[config.mk]
export PLATFORM = ihp-sg13g2
export DESIGN_NAME = i3c_bus_mode_ctrl
export DESIGN_NICKNAME = d
export VERILOG_FILES = /design/src/rtl/i3c_bus_mode_ctrl.sv
export SDC_FILE = /design/constraint.sdc
export NUM_CORES = 1
export LEC_CHECK = 0
export BUFFER_PORTS_ARGS = -buffer_cell sg13g2_buf_2
export CAP_MARGIN = 30
export CORE_MARGIN = 30
export CORE_UTILIZATION = 48
export CTS_CLUSTER_DIAMETER = 120
export DETAILED_ROUTE_END_ITERATION = 12
export PLACE_DENSITY = 0.8
export SLEW_MARGIN = 20
export SYNTH_ARGS = -nofsm -noshare
export SYNTH_HDL_FRONTEND = slang
export SYNTH_SLANG_ARGS = --single-unit
[constraint.sdc]
create_clock -name clk_i -period 1.6 [get_ports clk_i]
set_input_delay 0.32 -clock clk_i [delete_from_list [all_inputs] [get_ports clk_i]]
set_output_delay 0.32 -clock clk_i [all_outputs]
set_load 0.01 [all_outputs]
[src/rtl/i3c_bus_mode_ctrl.sv]
// I3C bus mode controller: tracks OFF/SDR/HDR, latches the HDR mode, and turns
// target reset patterns into peripheral or whole-target reset requests with escalation.
module i3c_bus_mode_ctrl #(
    parameter int unsigned ESC_WINDOW = 1024
) (
    input  logic       clk_i,
    input  logic       rst_ni,
    input  logic       enable_i,
    input  logic       enthdr_i,
    input  logic [2:0] enthdr_mode_i,
    input  logic       rstact_valid_i,
    input  logic [7:0] rstact_i,
    input  logic       hdr_exit_detect_i,
    input  logic       target_reset_detect_i,
    input  logic       periph_rst_ack_i,
    input  logic       target_rst_ack_i,
    output logic       monitor_enable_o,
    output logic       is_in_hdr_mode_o,
    output logic [2:0] hdr_mode_o,
    output logic       hdr_exit_o,
    output logic       periph_rst_req_o,
    output logic       target_rst_req_o
);

    typedef enum logic [1:0] {
        ST_OFF      = 2'd0,
        ST_SDR      = 2'd1,
        ST_HDR      = 2'd2,
        ST_RST_WAIT = 2'd3
    } state_e;

    typedef enum logic [1:0] {
        ACT_NONE   = 2'd0,
        ACT_PERIPH = 2'd1,
        ACT_WHOLE  = 2'd2
    } action_e;

    localparam logic [15:0] ESC_LOAD = 16'(ESC_WINDOW);

    state_e      state_q, state_d;
    action_e     action_q, action_d;
    action_e     resolved_s;
    logic [15:0] esc_q, esc_d;
    logic [2:0]  mode_q, mode_d;
    logic        exit_q, exit_d;
    logic        preq_q, preq_d;
    logic        treq_q, treq_d;
    logic        mon_en_q, hdr_q;
    logic        take_reset_s;

    // Escalation: a default peripheral reset seen again inside the window becomes whole-target.
    always_comb begin
        if ((action_q == ACT_WHOLE) || ((action_q == ACT_PERIPH) && (esc_q != 16'd0))) begin
            resolved_s = ACT_WHOLE;
        end else begin
            resolved_s = action_q;
        end
    end

    // Reset patterns are honoured only in SDR/HDR while enabled.
    always_comb begin
        if (enable_i && target_reset_detect_i &&
            ((state_q == ST_SDR) || (state_q == ST_HDR))) begin
            take_reset_s = 1'b1;
        end else begin
            take_reset_s = 1'b0;
        end
    end

    // Next-state and next-output logic.
    always_comb begin
        state_d  = state_q;
        action_d = action_q;
        mode_d   = mode_q;
        exit_d   = 1'b0;
        preq_d   = preq_q;
        treq_d   = treq_q;
        if (esc_q != 16'd0) begin
            esc_d = esc_q - 16'd1;
        end else begin
            esc_d = 16'd0;
        end

        case (state_q)
            ST_OFF: begin
                if (enable_i) begin
                    state_d = ST_SDR;
                end else begin
                    state_d = ST_OFF;
                end
            end
            ST_SDR: begin
                if (!enable_i) begin
                    state_d = ST_OFF;
                end else if (target_reset_detect_i) begin
                    state_d = ST_SDR;
                end else if (enthdr_i) begin
                    state_d = ST_HDR;
                    mode_d  = enthdr_mode_i;
                end else if (rstact_valid_i) begin
                    case (rstact_i)
                        8'h00: begin
                            action_d = ACT_NONE;
                            esc_d    = 16'd0;
                        end
                        8'h01: begin
                            action_d = ACT_PERIPH;
                            esc_d    = 16'd0;
                        end
                        8'h02: begin
                            action_d = ACT_WHOLE;
                            esc_d    = 16'd0;
                        end
                        default: action_d = action_q;
                    endcase
                end else begin
                    state_d = ST_SDR;
                end
            end
            ST_HDR: begin
                if (!enable_i) begin
                    state_d = ST_OFF;
                end else if (hdr_exit_detect_i) begin
                    state_d = ST_SDR;
                    exit_d  = 1'b1;
                end else begin
                    state_d = ST_HDR;
                end
            end
            ST_RST_WAIT: begin
                if (preq_q) begin
                    if (periph_rst_ack_i) begin
                        preq_d  = 1'b0;
                        state_d = enable_i ? ST_SDR : ST_OFF;
                    end else begin
                        state_d = ST_RST_WAIT;
                    end
                end else if (treq_q) begin
                    if (target_rst_ack_i) begin
                        treq_d  = 1'b0;
                        state_d = enable_i ? ST_SDR : ST_OFF;
                    end else begin
                        state_d = ST_RST_WAIT;
                    end
                end else begin
                    state_d = enable_i ? ST_SDR : ST_OFF;
                end
            end
            default: state_d = ST_OFF;
        endcase

        // Reset handling overrides the per-state transition (HDR exit pulse still stands).
        if (take_reset_s) begin
            action_d = ACT_PERIPH;
            case (resolved_s)
                ACT_PERIPH: begin
                    preq_d  = 1'b1;
                    esc_d   = ESC_LOAD;
                    state_d = ST_RST_WAIT;
                end
                ACT_WHOLE: begin
                    treq_d  = 1'b1;
                    esc_d   = 16'd0;
                    state_d = ST_RST_WAIT;
                end
                default: state_d = ST_SDR;
            endcase
        end else begin
            action_d = action_d;
        end
    end

    // State and registered outputs; status flags derive from the next state.
    always_ff @(posedge clk_i or negedge rst_ni) begin
        if (!rst_ni) begin
            state_q  <= ST_OFF;
            action_q <= ACT_PERIPH;
            esc_q    <= 16'd0;
            mode_q   <= 3'd0;
            exit_q   <= 1'b0;
            preq_q   <= 1'b0;
            treq_q   <= 1'b0;
            mon_en_q <= 1'b0;
            hdr_q    <= 1'b0;
        end else begin
            state_q  <= state_d;
            action_q <= action_d;
            esc_q    <= esc_d;
            mode_q   <= mode_d;
            exit_q   <= exit_d;
            preq_q   <= preq_d;
            treq_q   <= treq_d;
            mon_en_q <= (state_d != ST_OFF);
            hdr_q    <= (state_d == ST_HDR);
        end
    end

    assign monitor_enable_o = mon_en_q;
    assign is_in_hdr_mode_o = hdr_q;
    assign hdr_mode_o       = mode_q;
    assign hdr_exit_o       = exit_q;
    assign periph_rst_req_o = preq_q;
    assign target_rst_req_o = treq_q;

endmodule

==> results of run 1 <==
==> power breakdown <==
group / total (mW) / internal, mW / switching (mW)
sequential: 1.41 / 1.27 / 0.140
clock: 0.249 / 0.116 / 0.134
combinational: 0.549 / 0.278 / 0.271
==> metrics by stage <==
stage	power, mW	setup slack [ps]	hold slack, ps	cell area [sq um]	utilization
CTS	2.23	255	307	2820	0.545
floorplan	1.83	419	280	2530	-
global route	2.32	142	306	2820	0.545
global placement	1.94	202	301	2750	0.531
detailed placement	1.98	174	310	2750	0.531
finish	2.21	268	316	2820	0.545
==> metal layers <==
metal | vias to the layer above | track usage | wire, um
Metal2 | 469 | 0.107 | 2790
Metal3 | 24 | 0.0412 | 1440
Metal4 | 0 | 0 | 119
Metal5 | - | 0 | 0
Metal1 | 559 | - | -
==> worst min path at each step <==
stage	start	end	slack, ps
5_1_grt	hdr_exit_detect_i	hdr_exit_o	310
6_report	hdr_exit_detect_i	hdr_exit_o	320
3_5_place_dp	esc_q[9]	esc_q[9]	310
3_3_place_gp	esc_q[14]	esc_q[14]	300
4_1_cts	hdr_exit_detect_i	hdr_exit_o	310
2_1_floorplan	esc_q[9]	esc_q[9]	280
==> placed cells by master, fill, tap and decap left out <==
master / count
nor4_2: 3
nand2b_1: 5
nor4_1: 3
nor2_2: 7
and2_1: 3
xor2_1: 5
a21oi_1: 8
a22oi_1: 1
xnor2_1: 4
buf_1: 5
or3_2: 2
nand3_1: 5
inv_1: 7
nor2_1: 5
nand3b_1: 1
o21ai_1: 11
dfrbpq_1: 28
nand4_1: 3
buf_4: 5
and3_1: 3
mux2_1: 3
buf_8: 1
nor2b_1: 1
buf_2: 28
nand2_1: 4
or3_1: 3
or2_1: 4
and4_1: 1
a21oi_2: 1
nor3_1: 8
==> cells by family (layout without fill, tap and decap cells) <==
family,after synthesis,count (layout)
AND/OR/NAND/NOR,61,61
flip-flops,28,28
AO/OA/AOI/OAI,21,21
buffers and inverters,11,46
XOR/XNOR,9,9
multiplexers,3,3
==> layout make-up <==
| class | instances | area, sq um | area share |
|---|---|---|---|
| clock buffer | 5 | 72.6 | 0.0257 |
| inverter | 7 | 38.1 | 0.0135 |
| multi-input combinational | 94 | 1020 | 0.363 |
| sequential | 28 | 1370 | 0.486 |
| timing repair buffer | 34 | 314 | 0.111 |
==> sequential cells by signal, summed over array words and instances (netlist names) <==
register          flops
state_q               2
periph_rst_req_o      1
hdr_exit_o            1
hdr_mode_o            3
monitor_enable_o      1
is_in_hdr_mode_o      1
esc_q                16
action_q              2
target_rst_req_o      1
==> worst max-delay path, cell delays in order, from the launching register on <==
cell and delay [ps]:
dfrbpq_1 230, nor4_2 210, nand3_1 180, buf_1 170, nor4_1 190, nand3b_1 130, a21oi_1 90
==> flow_summary.json, run 1 <==
{
  "synth_top_area_frac": 0.543,
  "fin_crit_ps": 1330,
  "avgSynthCellArea_sq_um": 19.0,
  "cts-buffers-inserted": 5,
  "synth_area_leaders": "dfrbpq_1 54%, o21ai_1 4.0%, nor2_2 3.0%",
  "synth_xor_area_frac": 0.0517,
  "grt_first_pass_wirelength_um": 6920,
  "dpl.cell_count": 163,
  "clockBufferDepth": 2,
  "synth-simple-area-share": 0.254,
  "antenna_left": 0,
  "status": "complete, no violations",
  "die_w_um": 133,
  "max_freq_mhz": 751,
  "routed_via_density": 6.26,
  "fin_tns_setup_ps": 0,
  "maxSlewHeadroom": 0.887,
  "max_slew.worst_pin.slew_ps": 284,
  "drv_fanout": 0,
  "num_vias": 1052,
  "netlist_instances": 133,
  "drive_gt1_frac": 0.280,
  "rr_worst_depth": 6,
  "ys_types": 30,
  "worstSetupPathType": "flip-flop to flip-flop",
  "synth-compound-area-share": 0.0783,
  "core_sq_mm": 0.00517,
  "drt-initial-drc-count": 86,
  "rrSetupSlack_ps": 270,
  "start_util": 0.488,
  "stdcell_count": 168,
  "post-cts-setup-buffers": 0,
  "antenna_found_initial": 0,
  "cts_resized": 0,
  "r2r_end": "esc_q[14]",
  "synth_area_sq_mm": 0.00253,
  "place.gp.congestion": 0.494,
  "n_antenna_cell": 0,
  "rsz0062_at_grt": "no",
  "wl_um": 4350,
  "cts_hold_buffers": 0,
  "power_density_mw_per_mm2": 784,
  "clk_latency_ps": 190,
  "rows": 19,
  "maxCapViolCount": 0,
  "taps": 0,
  "path_clk_slew_ps": 50,
  "grtUsageTotal": 0.0350,
  "io_buffers": 27,
  "synth_warnings": 1,
  "hp-class": "primary input to flip-flop",
  "yosys_register_bits": 28,
  "r2r_start": "esc_q[0]",
  "drc": 0,
  "yosysTopAreaCell": "dfrbpq_1",
  "drt_pass1_iterations": 4,
  "synth.top_cells.by_count": "28 x dfrbpq_1, 11 x o21ai_1, 8 x a21oi_1, 8 x nor3_1",
  "cellLeakagePower_nw": 160,
  "grt-ovfl-total": 0,
  "layout_worst_path_cycle_share": 0.833,
  "grt_pass1_vias": 1043,
  "critPathLaunch": "esc_q[0]",
  "die_area_sq_mm": 0.0176,
  "clock-sinks": 28,
  "synthFlopType": "dfrbpq_1",
  "htreeDepth": 2,
  "final_nets": 190,
  "worstPathRequired_ps": 1670,
  "hold_viol": 0,
  "synth_most_common_cell": "dfrbpq_1",
  "syn2layout_area_growth_pct": 11.6,
  "drv_slew": 0,
  "whs_path_depth": 2,
  "cp-end-kind": "flip-flop",
  "avgRoutedWirePerCell_um": 25.9,
  "synth_fp_nets": 153,
  "cp-endpoint": "esc_q[14]",
  "crit_fanout": 7,
  "seq_area_frac_synth": 0.543,
  "critPathLaunchType": "flip-flop",
  "muxShareOfSynthArea": 0.0216,
  "cts_tree": "built",
  "cts-root-buf": "buf_4",
  "fp.dieH_um": 133,
  "synth_comb_area_leader": "simple AND/OR/NAND/NOR gates",
  "io-pin-count": 28,
  "setup_viol": 0,
  "fillCellCount": 293,
  "dp_hpwl_um": 3640,
  "grt_max_degree": 9,
  "irDropWorstVdd_v": 0.00331,
  "finClkSkew_ps": 6.24,
  "worst_ep_arrival_time_ps": 1400
}
No activity file was read; power rests on OpenSTA's default activity.
==> run 2, diff against run 1 <==
--- a/config.mk
+++ b/config.mk
@@ -5,13 +5,14 @@
 export SDC_FILE = /design/constraint.sdc
 export NUM_CORES = 1
 export LEC_CHECK = 0
+export ABC_AREA = 1
 export BUFFER_PORTS_ARGS = -buffer_cell sg13g2_buf_2
 export CAP_MARGIN = 30
 export CORE_MARGIN = 30
 export CORE_UTILIZATION = 48
 export CTS_CLUSTER_DIAMETER = 120
 export DETAILED_ROUTE_END_ITERATION = 12
-export PLACE_DENSITY = 0.8
+export PLACE_DENSITY = 0.83
 export SLEW_MARGIN = 20
 export SYNTH_ARGS = -nofsm -noshare
 export SYNTH_HDL_FRONTEND = slang
==> constraint.sdc (replaced) <==
create_clock -name clk_i -period 1.2 [get_ports clk_i]
set_input_delay 0.24 -clock clk_i [delete_from_list [all_inputs] [get_ports clk_i]]
set_output_delay 0.24 -clock clk_i [all_outputs]
set_load 0.01 [all_outputs]
==> flow_summary.json, run 2 <==
{
  "antenna_found_initial": 0,
  "dpl.cell_count": 203,
  "cp_slowest_cell": "dfrbpq_2",
  "final_nets": 245,
  "fin_tns_setup_ps": -3120,
  "max_freq_mhz": 722,
  "place.gp.congestion": 0.547,
  "crit_top_cell": "nand3_1",
  "yosys_register_bits": 28,
  "finalWorstSetupSlack_ps": -185,
  "fp.dieH_um": 131,
  "grt_first_pass_wirelength_um": 8270,
  "fin_crit_ps": 1380,
  "synth_warnings": 1,
  "taps": 0,
  "die_area_sq_mm": 0.0171,
  "cts_hold_buffers": 0,
  "setup_viol": 18,
  "hp-start": "hdr_exit_detect_i",
  "netlist_instances": 145,
  "routed_via_density": 5.45,
  "largest_reg_flops": 16,
  "r2r_end": "esc_q[3]",
  "min_to": "hdr_exit_o",
  "drive_gt1_frac": 0.274,
  "r2r_start": "esc_q[0]",
  "drv_fanout": 0,
  "cts-buffers-inserted": 5,
  "status": "finished, violations left",
  "start_util": 0.503,
  "stdcell_count": 226,
  "yosysTopAreaCell": "dfrbpq_1",
  "cts-root-buf": "buf_4",
  "rsz0062_at_grt": "yes",
  "synth_area_leaders": "dfrbpq_1 57%, nand2_1 6.0%, a21oi_1 5.6%",
  "mostFrequentLayoutCells": "45 x buf_1, 30 x buf_2, 24 x dfrbpq_1",
  "syn2layout_area_growth_pct": 32.1,
  "hold_viol": 0,
  "p_total_mw": 3.19,
  "n_antenna_cell": 0,
  "maxSlewHeadroom": 0.908,
  "num_vias": 1232,
  "maxCapViolCount": 0,
  "cp-end-kind": "flip-flop",
  "holdWs_ps": 218,
  "hp-class": "primary input to flip-flop",
  "irDropWorstVdd_v": 0.00722,
  "violations": "negative setup slack",
  "synthFlopType": "dfrbpq_1",
  "wl_um": 5250,
  "finClkSkew_ps": 5.89,
  "synth_fp_nets": 165,
  "whs_path_depth": 3,
  "cellLeakagePower_nw": 121,
  "ys_types": 26,
  "synth_top_area_frac": 0.568,
  "crit_fanout": 7,
  "dp_hpwl_um": 3970,
  "grt_use_metal2": 0.114,
  "busiest_layer": "Metal2",
  "clock-sinks": 28,
  "io_buffers": 27,
  "use_metal4": 0.00105,
  "final_common_cell": "buf_1",
  "drv_slew": 0,
  "clk_latency_ps": 190,
  "rr_worst_depth": 11,
  "power_density_mw_per_mm2": 1000,
  "grt-ovfl-total": 0,
  "htreeDepth": 2,
  "clockBufferDepth": 2,
  "drt_pass1_iterations": 4,
  "seq_area_frac_synth": 0.568,
  "grtUsageTotal": 0.0423,
  "avgRoutedWirePerCell_um": 23.2,
  "core_sq_mm": 0.00480,
  "worstPathCellList": "nor2_2 -> nand3_1 -> nor3_2 -> nand3_1 -> nor3_2 -> nand3_1 -> nor3_2 -> nand3_1 -> nand2_2 -> buf_8 -> a21oi_2",
  "metal3_usage": 0.0609,
  "worst_ep_arrival_time_ps": 1460,
  "drc": 0,
  "critPathLaunchType": "flip-flop",
  "cts_tree": "built",
  "slowest_delay_ps": 190,
  "synth_most_common_cell": "dfrbpq_1",
  "worstSetupPathType": "flip-flop to flip-flop",
  "avgSynthCellArea_sq_um": 16.6,
  "path_clk_slew_ps": 50,
  "grt_pass1_vias": 1306,
  "max_slew.worst_pin.slew_ps": 230,
  "io-pin-count": 28,
  "rrSetupSlack_ps": -180,
  "worstPathRequired_ps": 1270,
  "drt-initial-drc-count": 107,
  "layout_worst_path_cycle_share": 1.15,
  "largest_register": "esc_q",
  "die_w_um": 131,
  "rows": 18,
  "synth_area_sq_mm": 0.00241,
  "synth.top_cells.by_count": "28 x dfrbpq_1, 23 x inv_1, 20 x nand2_1, 15 x a21oi_1, 9 x o21ai_1",
  "antenna_left": 0,
  "fillCellCount": 237,
  "grt_max_degree": 9
}
==> run 2: changes by cell type after synthesis, moves of 3 or more <==
cell,delta
a21oi_1,+7
nor2_2,-6
or2_1,-3
nor3_1,-5
xor2_1,-3
nor4_2,-3
nand2_1,+16
or3_1,-3
nor2b_1,+4
nor3_2,+3
nand3_1,+3
inv_1,+16
==> run 2: layout make-up <==
type	count	area [sq um]	area share
flip-flops and latches	28	1380	0.433
multi-input cells	93	963	0.302
repair buffers	74	624	0.196
inverters	23	127	0.0398
clock buffers	8	94.3	0.0296
==> run 2: what timing repair did <==
item                       CTS  global route
setup endpoints to repair   18            19
pin swaps                    1             1
setup buffers               16             2
resized for setup           12             9
==> run 2: cells by family (layout without fill, tap and decap cells) <==
family	after synthesis	count (layout)	share of synthesized area
muxes	3	3	0.0226
buffers and inverters	24	105	0.0617
xor gates and xnor gates	4	4	0.0241
AOI/OAI and AO/OA	27	27	0.106
and+or+nand+nor	59	59	0.217
DFF	28	28	0.568
==> run 2: routing by layer <==
metal | up-vias | routed length [um]
Metal4 | 0 | 232
Metal2 | 533 | 3010
Metal1 | 656 | -
Metal5 | - | 0
Metal3 | 43 | 2000
==> run 2: worst max-delay path: cells and delay by family (launching register included) <==
family | cells | cell delay [ps]
compound gates | 1 | 30
buf+inv | 1 | 90
flops | 1 | 190
simple gates | 9 | 970
==> run 2: worst max-delay path by stage <==
stage | start | end | slack [ps] | cells after the start
4_1_cts | esc_q[0] | periph_rst_req_o | -170 | 12
2_1_floorplan | esc_q[0] | esc_q[11] | -390 | 11
5_1_grt | esc_q[0] | target_rst_req_o | -340 | 11
3_3_place_gp | esc_q[0] | esc_q[10] | -120 | 12
6_report | esc_q[0] | esc_q[3] | -180 | 11
3_5_place_dp | esc_q[0] | esc_q[10] | -200 | 12
==> run 2: report_power, final <==
group | internal [mW] | total [mW] | switching, mW
clock | 0.182 | 0.373 | 0.191
sequential | 1.71 | 1.84 | 0.127
combinational | 0.485 | 0.985 | 0.500
total | 2.38 | 3.19 | 0.818
==> run 2: metrics by stage <==
stage / setup slack [ps] / instance area, sq um / utilization
after floorplan: -388 / 2410 / -
after global placement: -123 / 2900 / 0.604
after detailed placement: -197 / 2900 / 0.604
after CTS: -174 / 3140 / 0.655
after global routing: -338 / 3190 / 0.664
final: -185 / 3190 / 0.664
